==> src/rtl/alu_multiciclo.sv <==
// Multicycle execute-stage ALU: single-cycle arithmetic/logic/compare ops, iterative
// one-bit-per-cycle shifts, and a START/BUSY/DONE handshake.
module alu_multiciclo #(
    parameter int unsigned WIDTH = 32,
    parameter int unsigned SHW   = 5
) (
    input  logic             CLK,
    input  logic             RST_n,
    input  logic             START,
    input  logic [3:0]       ALU_SELECT,
    input  logic [WIDTH-1:0] A,
    input  logic [WIDTH-1:0] B,
    output logic             BUSY,
    output logic             DONE,
    output logic [WIDTH-1:0] RESULT,
    output logic             ZERO
);

    localparam logic [3:0] OpAdd  = 4'b0000;
    localparam logic [3:0] OpAnd  = 4'b0001;
    localparam logic [3:0] OpOr   = 4'b0010;
    localparam logic [3:0] OpSll  = 4'b0011;
    localparam logic [3:0] OpSlt  = 4'b0100;
    localparam logic [3:0] OpSrl  = 4'b0101;
    localparam logic [3:0] OpSub  = 4'b0110;
    localparam logic [3:0] OpXor  = 4'b0111;
    localparam logic [3:0] OpSltu = 4'b1000;
    localparam logic [3:0] OpSra  = 4'b1001;

    localparam logic [SHW-1:0] CntOne = 1;

    typedef enum logic [0:0] {StIdle, StExec} state_e;

    state_e           state_q;
    logic [3:0]       op_q;
    logic [WIDTH-1:0] acc_q;
    logic [SHW-1:0]   cnt_q;
    logic             busy_q;
    logic             done_q;
    logic [WIDTH-1:0] result_q;
    logic             zero_q;

    logic [WIDTH-1:0] alu_res;
    logic             is_shift;
    logic             slt_bit;
    logic             sltu_bit;
    logic [WIDTH-1:0] acc_shifted;

    assign slt_bit  = $signed(A) < $signed(B);
    assign sltu_bit = A < B;
    assign is_shift = (ALU_SELECT == OpSll) || (ALU_SELECT == OpSrl) || (ALU_SELECT == OpSra);

    always_comb begin
        alu_res = '0;
        case (ALU_SELECT)
            OpAdd:   alu_res = A + B;
            OpAnd:   alu_res = A & B;
            OpOr:    alu_res = A | B;
            OpSlt:   alu_res = {{(WIDTH-1){1'b0}}, slt_bit};
            OpSub:   alu_res = A - B;
            OpXor:   alu_res = A ^ B;
            OpSltu:  alu_res = {{(WIDTH-1){1'b0}}, sltu_bit};
            default: alu_res = '0;
        endcase
    end

    // Only shift opcodes ever reach EXEC with a nonzero count.
    always_comb begin
        acc_shifted = acc_q;
        case (op_q)
            OpSll:   acc_shifted = {acc_q[WIDTH-2:0], 1'b0};
            OpSrl:   acc_shifted = {1'b0, acc_q[WIDTH-1:1]};
            OpSra:   acc_shifted = {acc_q[WIDTH-1], acc_q[WIDTH-1:1]};
            default: acc_shifted = acc_q;
        endcase
    end

    always_ff @(posedge CLK or negedge RST_n) begin
        if (!RST_n) begin
            state_q  <= StIdle;
            op_q     <= OpAdd;
            acc_q    <= '0;
            cnt_q    <= '0;
            busy_q   <= 1'b0;
            done_q   <= 1'b0;
            result_q <= '0;
            zero_q   <= 1'b1;
        end else begin
            done_q <= 1'b0;
            case (state_q)
                StIdle: begin
                    if (START) begin
                        op_q    <= ALU_SELECT;
                        busy_q  <= 1'b1;
                        state_q <= StExec;
                        if (is_shift) begin
                            acc_q <= A;
                            cnt_q <= B[SHW-1:0];
                        end else begin
                            acc_q <= alu_res;
                            cnt_q <= '0;
                        end
                    end
                end
                StExec: begin
                    if (cnt_q != '0) begin
                        acc_q <= acc_shifted;
                        cnt_q <= cnt_q - CntOne;
                    end else begin
                        result_q <= acc_q;
                        zero_q   <= (acc_q == '0);
                        done_q   <= 1'b1;
                        busy_q   <= 1'b0;
                        state_q  <= StIdle;
                    end
                end
                default: state_q <= StIdle;
            endcase
        end
    end

    assign BUSY   = busy_q;
    assign DONE   = done_q;
    assign RESULT = result_q;
    assign ZERO   = zero_q;

endmodule

==> config.mk <==
export PLATFORM = asap7
export DESIGN_NAME = alu_multiciclo
export DESIGN_NICKNAME = d
export VERILOG_FILES = /design/src/rtl/alu_multiciclo.sv
export SDC_FILE = /design/constraint.sdc
export NUM_CORES = 1
export LEC_CHECK = 0
export CAP_MARGIN = 30
export CORE_MARGIN = 1
export CORE_UTILIZATION = 30
export CORNER = BC
export DETAILED_ROUTE_END_ITERATION = 10
export DONT_BUFFER_PORTS = 1
export GPL_TIMING_DRIVEN = 0
export MAX_ROUTING_LAYER = M5
export PLACE_DENSITY = 0.45
export SLEW_MARGIN = 20
export SYNTH_ARGS = -nofsm -noshare
export SYNTH_HDL_FRONTEND = slang
export SYNTH_SLANG_ARGS = --single-unit
==> constraint.sdc <==
# times in ps, capacitances in fF
create_clock -name CLK -period 539 [get_ports CLK]
set_input_delay 80.85 -clock CLK [delete_from_list [all_inputs] [get_ports CLK]]
set_output_delay 80.85 -clock CLK [all_outputs]
set_load 1 [all_outputs]
# After elaboration in Yosys (flattened, before gate mapping)
# Cells that the tools add are included.
[classes]
addsub = 3
order_cmp = 2
n_eq_ne = 18
mux = 18
bitwise_logic = 5
reduce_logical = 11
[ops]
columns = ["op", "n"]
rows = [
  ["case mux 32 bit (7 select lines)", 1],
  ["2-to-1 mux 32 bit", 3],
  ["case mux 32 bit (3 select lines)", 1],
  ["< comparator 32 bit", 2],
  ["case mux 32 bit (2 select lines)", 1],
  ["adder 32 bit", 1],
  ["bitwise AND 32 bit", 1],
  ["zero test 32 bit", 1],
  ["bitwise OR 32 bit", 1],
  ["subtractor 32 bit", 1],
  ["XOR 32 bit", 1],
  ["equality test 4 x 3 -> 1 bit, second input constant", 5],
  ["2-to-1 mux 5 bit", 3],
  ["equality test 4 x 2 -> 1 bit, second input constant", 3],
  ["equality test 4 bit, second input constant", 3],
  ["case mux 5 bit (2 select lines)", 1],
  ["AND reduction 2 bit", 4],
  ["2-to-1 mux 1 bit", 6],
  ["!= test 2 bit, second input constant", 3],
  ["nonzero test 5 bit", 1],
  ["subtractor 5 x 1 -> 5 bit, second input constant", 1],
  ["equality test 4 x 1 -> 1 bit, second input constant", 1],
  ["zero test 4 bit", 1],
  ["!= test 4 x 1 -> 1 bit, second input constant", 1],
  ["7 further kinds", 10],
]
[totals]
regBits = 77
output_inout_bits = 35

# Logic depth before layout (Yosys ltp)
# Gate-level depths: netlist of run 1.
[depth]
ltp_word = 6
depth_mapped = 16
depth_no_buf = 14

# Worst setup path after synthesis of run 1
# No wires, ideal clock.
[synth_path]
path_type = "input-to-reg"
start = "input A[4]"
end = "register acc_q[0]"
setup_time_ps = 5.2
t_arrival_ps = 372.2
path_slack_ps = 161.6
path_stages = 16
path_buffers = 2
path_cell_list = "BUFx6f -> XOR2x1 -> AO211x2 -> AO221x1 -> AO21x1 -> OA21x2 -> OA21x2 -> BUFx6f -> OA21x2 -> OR3x1 -> AND2x2 -> FAx1 -> OR5x1 -> AND4x1 -> OAI22x1 -> OR2x2"
[synth_via]
elab_chain_len = 5
elab_cells_between_ends = 6
cone_classes = "order compare: 2; mux: 4"
[synth_lines]
columns = ["element", "line", "source"]
rows = [
  ["start: declaration", "11", "input logic [WIDTH-1:0] A,"],
  ["< comparator 32 bit, on equally long branches", "50, 49", ""],
  ["case mux 32 bit (7 select lines) (*)", "55", "case (ALU_SELECT)"],
  ["2-to-1 mux 32 bit (*)", "96", "if (is_shift) begin"],
  ["2-to-1 mux 32 bit (*)", "92", "if (START) begin"],
  ["case mux 32 bit (2 select lines) (*)", "90", "case (state_q)"],
  ["end signal: assignment", "100", "acc_q <= alu_res;"],
  ["end signal: assignment", "107", "acc_q <= acc_shifted;"],
  ["end: declaration", "36", "logic [WIDTH-1:0] acc_q;"],
]
# Mark *: on every way between the ends. The rest lies on a longest branch, timed or not. The select of a mux whose other input is x is not followed.
# A chain may end at the register's enable or synchronous reset.

# Final worst setup path of run 1
# Ends and elaborated chain as after synthesis.

==> results of run 1 <==
[placed cells by master, fill, tap and decap left out, drive strengths merged, types with 24 or more instances in the layout]
master | netlist | routed
OR2 | 34 | 34
INV | 140 | 142
AND2 | 108 | 108
OA211 | 32 | 32
TIEHI | 1 | 77
XNOR2 | 40 | 40
DFFASRHQN | 77 | 77
AND3 | 48 | 48
XOR2 | 34 | 34
AOI21 | 33 | 33
BUF | 99 | 113
OA21 | 85 | 85
NAND2 | 102 | 102
OR3 | 24 | 24
MAJ | 63 | 63
AO221 | 41 | 41
AO21 | 159 | 159
NOR2 | 32 | 32
[stage by stage]
| step | power, W | cells | setup WS [ps] | utilization (%) |
|---|---|---|---|---|
| after CTS | 0.001755 | 1558 | 183.7 | 32.66 |
| after floorplan | 0.001393 | 1378 | 161.6 | - |
| after global placement | 0.001555 | 1542 | 139.4 | 32.14 |
| after global routing | 0.001814 | 1558 | 169.6 | 32.66 |
| final | 0.001755 | 1558 | 180.4 | 32.66 |
| after detailed placement | 0.001556 | 1542 | 140.7 | 32.14 |
[worst max-delay path, delay by kind of cell]
kind / cells / cell delay, ps
xor+xnor: 1 / 24
buf+inv: 2 / 27
compound gates: 7 / 144
fa+ha+maj: 1 / 14
simple gates: 5 / 101
[kinds of logic (layout without fill, tap and decap cells)]
family,Yosys count,in the layout
AOI/OAI and AO/OA,451,451
xor gates and xnor gates,74,74
adders and majority gates,66,66
buffers and inverters,239,255
DFF,77,77
other,1,77
and+or+nand+nor,394,394
[where the power goes]
part / internal, W / switching [W] / leakage (nW)
clock network: 0.000119 / 0.0000803 / 2.24
registers: 0.000379 / 0.0000981 / 9.04
logic: 0.000522 / 0.000557 / 86.0
total: 0.00102 / 0.000736 / 97.3
[per-layer routing]
layer,wire [um],part of all wire (%),up-vias
M6,0,0,0
M2,2087,40,7523
M7,0,0,-
M3,2529,49,713
M5,167,3.2,0
M1,-,-,4675
M4,378,7.3,94
[worst max-delay path by stage]
stage                     startpoint        end  slack, ps  cells after the start
after floorplan                 A[4]   acc_q[0]        162                     16
after global placement          A[4]   acc_q[0]        139                     16
after detailed placement        A[4]   acc_q[0]        141                     16
after CTS                       A[4]   acc_q[0]        184                     16
after global routing         state_q  acc_q[12]        170                      8
final                           A[4]   acc_q[0]        180                     16
[registers in the layout, summed over array words and instances (netlist names)]
signal   cells
BUSY         1
DONE         1
RESULT      32
ZERO         1
acc_q       32
cnt_q        5
op_q         4
state_q      1
[layout make-up]
class	count	area [um^2]	share of cell area, %
Buffer	99	7.859	4.850
Sequential cell	77	29.19	18.01
Clock inverter	2	0.1458	0.08998
Inverter	140	6.153	3.797
Clock buffer	14	2.420	1.494
Tie cell	77	3.368	2.079
Tap cell	164	4.782	2.951
Multi-Input combinational cell	985	108.1	66.72
[synth_stat cells, types with 17 or more instances]
library cell / instances / area share [%]
AOI21x1: 33 / 2.5
OR3x1: 24 / 1.4
XNOR2x2: 40 / 4.2
AO21x1: 158 / 9.1
BUFx2: 79 / 3.8
MAJx2: 63 / 5.5
OA211x2: 32 / 2.5
AO32x1: 17 / 1.3
AND3x1: 48 / 2.8
NOR2x1: 31 / 1.8
OAI21x1: 19 / 1.5
OR2x2: 34 / 2.0
INVx1: 138 / 4.0
AO221x1: 41 / 3.9
OA21x2: 85 / 5.7
AND2x2: 107 / 6.2
DFFASRHQNx1: 77 / 19
NAND2x1: 102 / 5.9
XOR2x2: 33 / 3.5
==> summary.txt, run 1 <==
Timing
  – Final Hold Viols: 0
  – Slew HR: 64.11%
  – Crit path time final: 358.6 ps
  – Final setup viols: 0
  – Hold WS: 21.14 ps
  – Worst-Margin Slew: 114.9 ps
  – Period utilization: 66.53%
  – RSZ-0062 raised after global routing: false
  – Max-slew violations: 0
  – Final setup TNS: 0 ps
  – Fmax: 2.789 GHz
  – Clock skew: 2.710 ps

CTS
  – Clock slew at reported path FFs: 12 ps
  – PostCTS Resize Cnt: 0
  – CTS Buffer Depth: 2
  – CTS Buf Count: 9
  – Post-CTS setup buffers: 0
  – Clock sink total: 77
  – Worst skew pair latency: 42 ps
  – CTS tree: built
  – CTS Hold Bufs: 0
  – H-tree level count: 3
  – Clock root cell: BUFx8

Pwr
  – Power density over the cells: 10830 nW/um^2
  – Worst IR Drop VDD: 2.685 mV
  – P_leak: 97.27 nW

Route
  – Drt via density: 8.347
  – Post-Route WL: 5162 um
  – Via count: 13010
  – Residual DRC count: 0
  – Post-route ant nets: 0
  – Routed length per instance: 3.313 um
  – First-pass DRT Iterations: 4
  – Initial DRC count: 379

Cells and area
  – Nets: 1463
  – Area Growth Syn to Fin: 7.052%
  – Cell area after layout: 162.0 um^2
  – Fraction of layout cells with a size suffix above 1: 38.31%
  – Ant diodes: 0
  – Fill cells: 2499

Placed design
  – RD Place Congestion: 0.6852
  – DP HPWL: 4096 um
  – I/O Buffers: 0
  – Area after DPL: 159.5 um^2

Synth
  – Adder-Cell Fraction of Synth Area: 5.866%
  – Compound-Gate Fraction of Synth Area: 34.07%
  – Mean Syn Cell Area: 0.1162 um^2
  – Largest family of logic cells by synthesized area: compound AO/OA/AOI/OAI gates
  – Ys flop type: DFFASRHQNx1
  – Mapped Area: 151.4 um^2
  – Post-synth ARST share: 100.0%
  – Seq cells post-synth: 77
  – Seq/Total Area, Yosys: 19.29%
  – Yosys cell types: 48
  – Syn. warnings: 1
  – Post-Syn Instances: 1302
  – Post-synthesis xor/xnor area fraction: 7.851%
  – Simple logic cell fraction of the synthesized area: 23.64%

Setup path
  – Reg-to-reg startpoint: state_q
  – Worst Path Required: 576 ps
  – Critical path peak fanout: 7
  – Reg2reg path depth: 8
  – R2R Setup Slk: 181 ps
  – Slowest cell on the critical path: AO221x1
  – WP data arrival: 396 ps
  – CP Cell Sequence: BUFx6f -> XOR2x1 -> AO211x2 -> AO221x1 -> AO21x1 -> OA21x2 -> OA21x2 -> BUFx6f -> OA21x2 -> OR3x1 -> AND2x2 -> FAx1 -> OR5x1 -> AND4x1 -> OAI22x1 -> OR2x2
  – Crit-path max cell delay: 29 ps
  – Worst Setup Path Type: in -> reg
  – Startpoint Class: input pin
  – R2R Path End: acc_q[12]
  – Critical path endpoint category: flop
  – Crit path top cell by count: OA21x2

Run status
  – Status: complete, no violations

Die
  – Die H: 24.46 um
  – Num rows: 82
  – Die area: 598.3 um^2
  – Initial core utilization: 30.51%
  – Core outline area: 496.2 um^2
  – DIE WIDTH: 24.46 um
  – Ports: 106

GRT
  – M2 Use GR: 23.58%
  – Pin count of the biggest net entering global routing: 78
  – M4 Use GR: 1.698%
  – Congestion Overflow GR: 0
  – GRT Overall Usage: 13.17%
  – Global-route wire length before repair: 7189 um
  – GR peak layer: M2
  – Number of global-route vias before repair: 11090
  – GRT M3 Usage: 21.33%

Job
  – Maxcap violations: 0

Min path
  – Hold Crit Class: in -> async
(Power assumes the default switching activity.)
==> inputs of run 2 (changes only) <==
--- a/config.mk
+++ b/config.mk
@@ -5,6 +5,7 @@
 export SDC_FILE = /design/constraint.sdc
 export NUM_CORES = 1
 export LEC_CHECK = 0
+export ABC_AREA = 1
 export CAP_MARGIN = 30
 export CORE_MARGIN = 1
 export CORE_UTILIZATION = 30
==> constraint.sdc (replaced) <==
# times in ps, capacitances in fF
create_clock -name CLK -period 330 [get_ports CLK]
set_input_delay 49.5 -clock CLK [delete_from_list [all_inputs] [get_ports CLK]]
set_output_delay 49.5 -clock CLK [all_outputs]
set_load 1 [all_outputs]
==> run 2 against run 1 <==
Critical path depth fell by 2. Flip-flop and latch count did not move. Sequential share of layout area fell by 2.3 points. Cell area rose by 15%. Via count rose by 8.1%. First-iteration DRC count fell by 48%. Count of clock-buffer cells in the layout fell by 4. Power rose by 50%. Sequential power rose by 34%. Die area rose by 14%. Clock power rose by 44%. Wire length rose by 5.4%. Critical path type unchanged. Largest cell class unchanged. Highest routed layer unchanged.
==> summary.txt, run 2 <==
Run status
  – Status: complete, no violations

Setup path
  – Critical path endpoint category: flop
  – Reg-to-reg startpoint: cnt_q[0]
  – Critical path peak fanout: 7
  – Crit-path max cell delay: 37 ps
  – CP Cell Sequence: BUFx3 -> XOR2x2 -> NOR2x1 -> NAND2x1 -> NOR3x1 -> OAI21x1 -> NAND2x1 -> AOI221x1 -> FAx1 -> OR5x1 -> AND3x1 -> AND3x1 -> OA21x2 -> OAI22x1
  – Crit path from: B[26]
  – R2R Setup Slk: 57 ps
  – WP data arrival: 332 ps
  – Slowest cell on the critical path: XOR2x2
  – Startpoint Class: input pin
  – Setup crit end: acc_q[0]
  – Worst Path Required: 356 ps
  – Worst Setup Path Type: in -> reg
  – Reg2reg path depth: 12
  – R2R Path End: acc_q[17]

Timing
  – Crit path time final: 305.4 ps
  – RSZ-0062 raised after global routing: false
  – Worst-Margin Slew: 163.6 ps
  – Final setup viols: 0
  – Slew HR: 48.87%
  – Max-slew violations: 0
  – Fmax: 3.274 GHz
  – Final WS setup: 24.58 ps
  – Period utilization: 92.55%
  – Final Hold Viols: 0
  – Clock skew: 3.110 ps

Route
  – Drt via density: 7.397
  – First-pass DRT Iterations: 4
  – Post-Route WL: 5439 um
  – Initial DRC count: 198
  – Routed length per instance: 2.861 um
  – Post-route ant nets: 0
  – Via count: 14060
  – Residual DRC count: 0

Pwr
  – Reg power frac: 24.2%
  – Pwr Total: 0.002632 W
  – Clock power share: 10.9%
  – Internal power: 0.001354 W
  – Combinational share of power: 64.9%
  – Power density over the cells: 14160 nW/um^2
  – Switching share of power: 48.54%
  – Worst IR Drop VDD: 3.863 mV
  – P_leak: 105.4 nW
  – Psw: 0.001277 W

Cells and area
  – Fraction of layout cells with a size suffix above 1: 19.21%
  – Nets: 1792
  – Commonest non-fill, non-tap cells in the layout: INVx1, NAND2x1, NOR2x1
  – Most common cell after layout, fill and taps aside: INVx1
  – Ant diodes: 0
  – Area Growth Syn to Fin: 6.338%

GRT
  – M2 Use GR: 24.15%
  – Congestion Overflow GR: 0
  – Pin count of the biggest net entering global routing: 41
  – GRT Overall Usage: 12.45%
  – Number of global-route vias before repair: 12480
  – Global-route wire length before repair: 7806 um
  – GR peak layer: M2
  – GRT M3 Usage: 19.41%
  – M4 Use GR: 1.127%

Synth
  – Synth top area share: 16.70%
  – Mapped Area: 174.8 um^2
  – Post-synth ARST share: 100.0%
  – Most common cell in the netlist: INVx1
  – Ys flop type: DFFASRHQNx1
  – Top cells by area, synth: DFFASRHQNx1, OAI21x1, NAND2x1
  – Mean Syn Cell Area: 0.1073 um^2
  – Post-Syn Instances: 1629
  – Syn. warnings: 1
  – Most frequent cells after synthesis: INVx1, NAND2x1, NOR2x1, OAI21x1, AO21x1
  – Seq/Total Area, Yosys: 16.70%
  – Post-synth top area cell: DFFASRHQNx1
  – Yosys cell types: 46
  – Seq cells post-synth: 77

Placed design
  – DP HPWL: 4603 um
  – Worst slack, placed: -19.31 ps
  – RD Place Congestion: 0.6749
  – I/O Buffers: 0

CTS
  – H-tree level count: 3
  – Clock root cell: BUFx8
  – PostCTS Resize Cnt: 0
  – Clock slew at reported path FFs: 13 ps
  – CTS Hold Bufs: 2
  – Worst skew pair latency: 42 ps
  – Clock sink total: 77
  – Post-CTS setup buffers: 0
  – CTS tree: built
  – CTS Buf Count: 9
  – CTS Buffer Depth: 2

Die
  – DIE WIDTH: 26.14 um
  – Initial core utilization: 30.21%
  – Die area: 683.3 um^2
  – Core outline area: 578.7 um^2
  – Num rows: 89
  – Ports: 106
  – Die H: 26.14 um

Min path
  – Hold Startpoint: START
  – Hold Crit Class: in -> reg

Job
  – Maxcap violations: 0
==> run 2: changes by cell type in the layout (fill, tap and decap cells not counted), moves of 60 or more <==
| cell | change |
|---|---|
| NOR2x1 | +166 |
| OAI21x1 | +157 |
| INVx1 | +124 |
| NAND2x1 | +105 |
| AOI21x1 | +103 |
| MAJx2 | -60 |
==> run 2: layout make-up <==
type | instances | area, um^2
Clock buffer | 10 | 1.648
Timing Repair Buffer | 2 | 0.1458
Inverter | 275 | 12.28
Buffer | 82 | 7.407
Sequential cell | 77 | 29.19
Fill cell | 3031 | 392.8
Tie cell | 77 | 3.368
Multi-Input combinational cell | 1194 | 125.9
Tap cell | 178 | 5.190
Clock inverter | 6 | 0.7727
==> run 2: cell families after synthesis <==
family	count (synthesis)	share of synthesized area, %
xor gates and xnor gates	66	6.071
DFF	77	16.70
buffers and inverters	357	11.26
adders and majority gates	6	0.5754
other	1	0.02502
and+or+nand+nor	571	30.81
AOI/OAI and AO/OA	551	34.56
==> run 2: through the flow <==
stage | utilization [%] | hold slack [ps] | cells | setup TNS, ps | instance area [um^2]
2_1_floorplan | - | 23.71 | 1705 | 0 | 178.2
3_3_place_gp | 31.68 | 38.08 | 1883 | -33.83 | 183.3
3_5_place_dp | 31.68 | 38.63 | 1883 | -31.90 | 183.3
4_1_cts | 32.12 | 17.54 | 1901 | 0 | 185.9
5_1_grt | 32.12 | 18.56 | 1901 | 0 | 185.9
6_report | 32.12 | 19.86 | 1901 | 0 | 185.9
==> run 2: power by group through the flow <==
stage | Clock [W] | Sequential [W] | Combinational (W)
after CTS | 0.000292 | 0.000638 | 0.00171
after global routing | 0.000302 | 0.000646 | 0.00179
after detailed placement | 0 | 0.000645 | 0.00170
after floorplan | 0 | 0.000631 | 0.00148
final | 0.000287 | 0.000637 | 0.00171
after global placement | 0 | 0.000644 | 0.00170
==> run 2: worst min path at each step <==
| stage | slack (ps) | cells after the start | end |
|---|---|---|---|
| after floorplan | 24 | 0 | ZERO |
| after global placement | 38 | 1 | acc_q[9] |
| after detailed placement | 39 | 1 | acc_q[9] |
| after CTS | 18 | 2 | op_q[2] |
| after global routing | 19 | 2 | op_q[2] |
| final | 20 | 2 | op_q[2] |
==> run 2: metal layers <==
metal | wire length, um | up-vias
M2 | 2411 | 7997
M4 | 301 | 91
M1 | - | 5366
M3 | 2605 | 607
M6 | 0 | 0
M5 | 120 | 0
M7 | 0 | -
==> run 2: worst max-delay path, delay by kind of cell <==
| kind | cells | cell delay (ps) |
|---|---|---|
| buf+inv | 1 | 14 |
| compound gates | 4 | 51 |
| fa+ha+maj | 1 | 25 |
| xor+xnor | 1 | 37 |
| simple gates | 7 | 147 |
==> inputs of run 3 (changes only) <==
--- a/config.mk
+++ b/config.mk
@@ -15,6 +15,7 @@
 export GPL_TIMING_DRIVEN = 0
 export MAX_ROUTING_LAYER = M5
 export PLACE_DENSITY = 0.45
+export SKIP_CTS_REPAIR_TIMING = 1
 export SLEW_MARGIN = 20
 export SYNTH_ARGS = -nofsm -noshare
 export SYNTH_HDL_FRONTEND = slang
==> constraint.sdc (replaced) <==
# times in ps, capacitances in fF
create_clock -name CLK -period 330 [get_ports CLK]
set_input_delay 33 -clock CLK [delete_from_list [all_inputs] [get_ports CLK]]
set_output_delay 33 -clock CLK [all_outputs]
set_load 1 [all_outputs]
==> run 3 against run 2 <==
The run now ends with hold timing unresolved. Clock skew grew 0.16 ps. Sequential power barely moved. Critical path depth unchanged. Wire length shrank 0.18%. Utilization about the same. Power is essentially flat. Register-to-register slack is essentially flat. Critical path type unchanged. Critical endpoint unchanged. Largest cell class unchanged. Highest routed layer unchanged.
==> summary.txt, run 3 (same netlist as run 2, synthesis figures left out) <==
Route
  – Routed length per instance: 2.857 um
  – M3 Wirelength: 2605 um
  – Residual DRC count: 0
  – Post-route ant nets: 0
  – Initial DRC count: 222
  – M2 wire length: 2398 um
  – Drt via density: 7.387
  – Via count: 14040
  – Post-Route WL: 5429 um
  – M4 wire length: 306 um
  – First-pass DRT Iterations: 4

Setup path
  – WP data arrival: 315 ps
  – Worst Setup Path Type: in -> reg
  – Worst Path Required: 356 ps
  – Setup crit end: acc_q[0]
  – R2R Setup Slk: 57 ps
  – Reg-to-reg startpoint: cnt_q[0]
  – Critical path endpoint category: flop
  – R2R Path End: acc_q[17]
  – Crit path from: B[26]
  – Critical path peak fanout: 7
  – Startpoint Class: input pin
  – Reg2reg path depth: 12

Pwr
  – Pwr Total: 0.002633 W
  – Combinational share of power: 64.9%
  – Reg power frac: 24.2%
  – Switching share of power: 48.55%
  – Internal power: 0.001355 W
  – Power density over the cells: 14160 nW/um^2
  – Clock power share: 10.9%
  – Worst IR Drop VDD: 3.874 mV
  – P_leak: 105.4 nW
  – Psw: 0.001278 W

Timing
  – Final setup viols: 0
  – Clock skew: 3.270 ps
  – Fmax: 3.461 GHz
  – RSZ-0062 raised after global routing: false
  – Worst-Margin Slew: 152.3 ps
  – Crit path time final: 288.9 ps
  – Slew HR: 52.41%
  – Period utilization: 87.56%
  – Max-slew violations: 0
  – Final Hold Viols: 8
  – Hold WS: -0.6101 ps

Placed design
  – DP HPWL: 4603 um
  – RD Place Congestion: 0.6749
  – Area after DPL: 183.3 um^2
  – I/O Buffers: 0

CTS
  – Worst skew pair latency: 42 ps
  – Clock slew at reported path FFs: 13 ps
  – CTS tree: built
  – Clock sink total: 77
  – CTS Buffer Depth: 2
  – H-tree level count: 3
  – Clock root cell: BUFx8
  – CTS Buf Count: 9

GRT
  – Global-route wire length before repair: 7795 um
  – Pin count of the biggest net entering global routing: 78
  – Number of global-route vias before repair: 12480
  – Congestion Overflow GR: 0
  – GRT Overall Usage: 12.43%

Die
  – Die H: 26.14 um
  – DIE WIDTH: 26.14 um
  – Num rows: 89
  – Die area: 683.3 um^2
  – Core outline area: 578.7 um^2
  – Initial core utilization: 30.21%
  – Ports: 106

Min path
  – Hold Crit Class: in -> async

Run status
  – Status: complete, but fails checks
  – Violated checks: hold timing

Cells and area
  – Ant diodes: 0
  – Nets: 1791
  – Fill cells: 3032
  – Most common cell after layout, fill and taps aside: INVx1
  – Area Growth Syn to Fin: 6.355%
  – Commonest non-fill, non-tap cells in the layout: INVx1, NAND2x1, NOR2x1
  – Fraction of layout cells with a size suffix above 1: 19.16%
  – Cell area after layout: 185.9 um^2

Job
  – Maxcap violations: 0
## run 3: changes by cell type in the layout (fill, tap and decap cells not counted)
cell	before	now
BUFx8	9	10
BUFx2	43	41
## run 3: routing by layer
metal	GRT usage [%]	share of wire [%]
M2	24.14	44
M6	-	0
M3	19.33	48
M4	1.155	5.6
M7	-	0
M5	1.599	2.2
## run 3: worst min path at each step
stage	start	endpoint	slack (ps)	depth (start not counted)
after global routing	RST_n	BUSY	1	1
final	RST_n	op_q[3]	-0.6	1
after CTS	RST_n	cnt_q[2]	-22	0
after global placement	RST_n	cnt_q[0]	24	0
after detailed placement	RST_n	op_q[2]	24	0
after floorplan	RST_n	ZERO	7	0
## run 3: per-stage QoR
stage                     worst slack, ps  setup TNS [ps]  utilization, %  std cells
after floorplan                     43.55               0               -       1705
final                               41.05               0           32.13       1900
after global routing                31.01               0           32.13       1900
after global placement             -3.825          -3.825           31.68       1883
after CTS                           39.16               0           32.10       1899
after detailed placement           -2.811          -2.811           31.68       1883
## run 3: area by class of cell
class                      instances  area, um^2  share of cell area, %
multi-input combinational       1194       125.9                  67.72
clock buffer                      10       1.648                 0.8861
clock inverter                     6      0.7727                 0.4156
tie                               77       3.368                  1.811
inverter                         275       12.28                  6.602
buffer                            82       7.407                  3.983
sequential                        77       29.19                  15.70
timing repair buffer               1      0.1750                0.09410
tap                              178       5.190                  2.791
## run 3: power by group through the flow
stage / Sequential [W] / Clock (W) / Combinational (W)
3_3_place_gp: 0.000644 / 0 / 0.00170
4_1_cts: 0.000638 / 0.000292 / 0.00171
2_1_floorplan: 0.000631 / 0 / 0.00148
6_report: 0.000637 / 0.000287 / 0.00171
5_1_grt: 0.000646 / 0.000302 / 0.00179
3_5_place_dp: 0.000645 / 0 / 0.00170
## run 3: worst max-delay path, cell delays in order
cell      delay, ps
BUFx3            14
XOR2x2           37
NOR2x1           24
NAND2x1          26
NOR3x1           18
OAI21x1           8
NAND2x1          16
AOI221x1         19
FAx1             25
OR5x1            36
AND3x1           12
AND3x1           13
OA21x2           15
OAI22x1           8
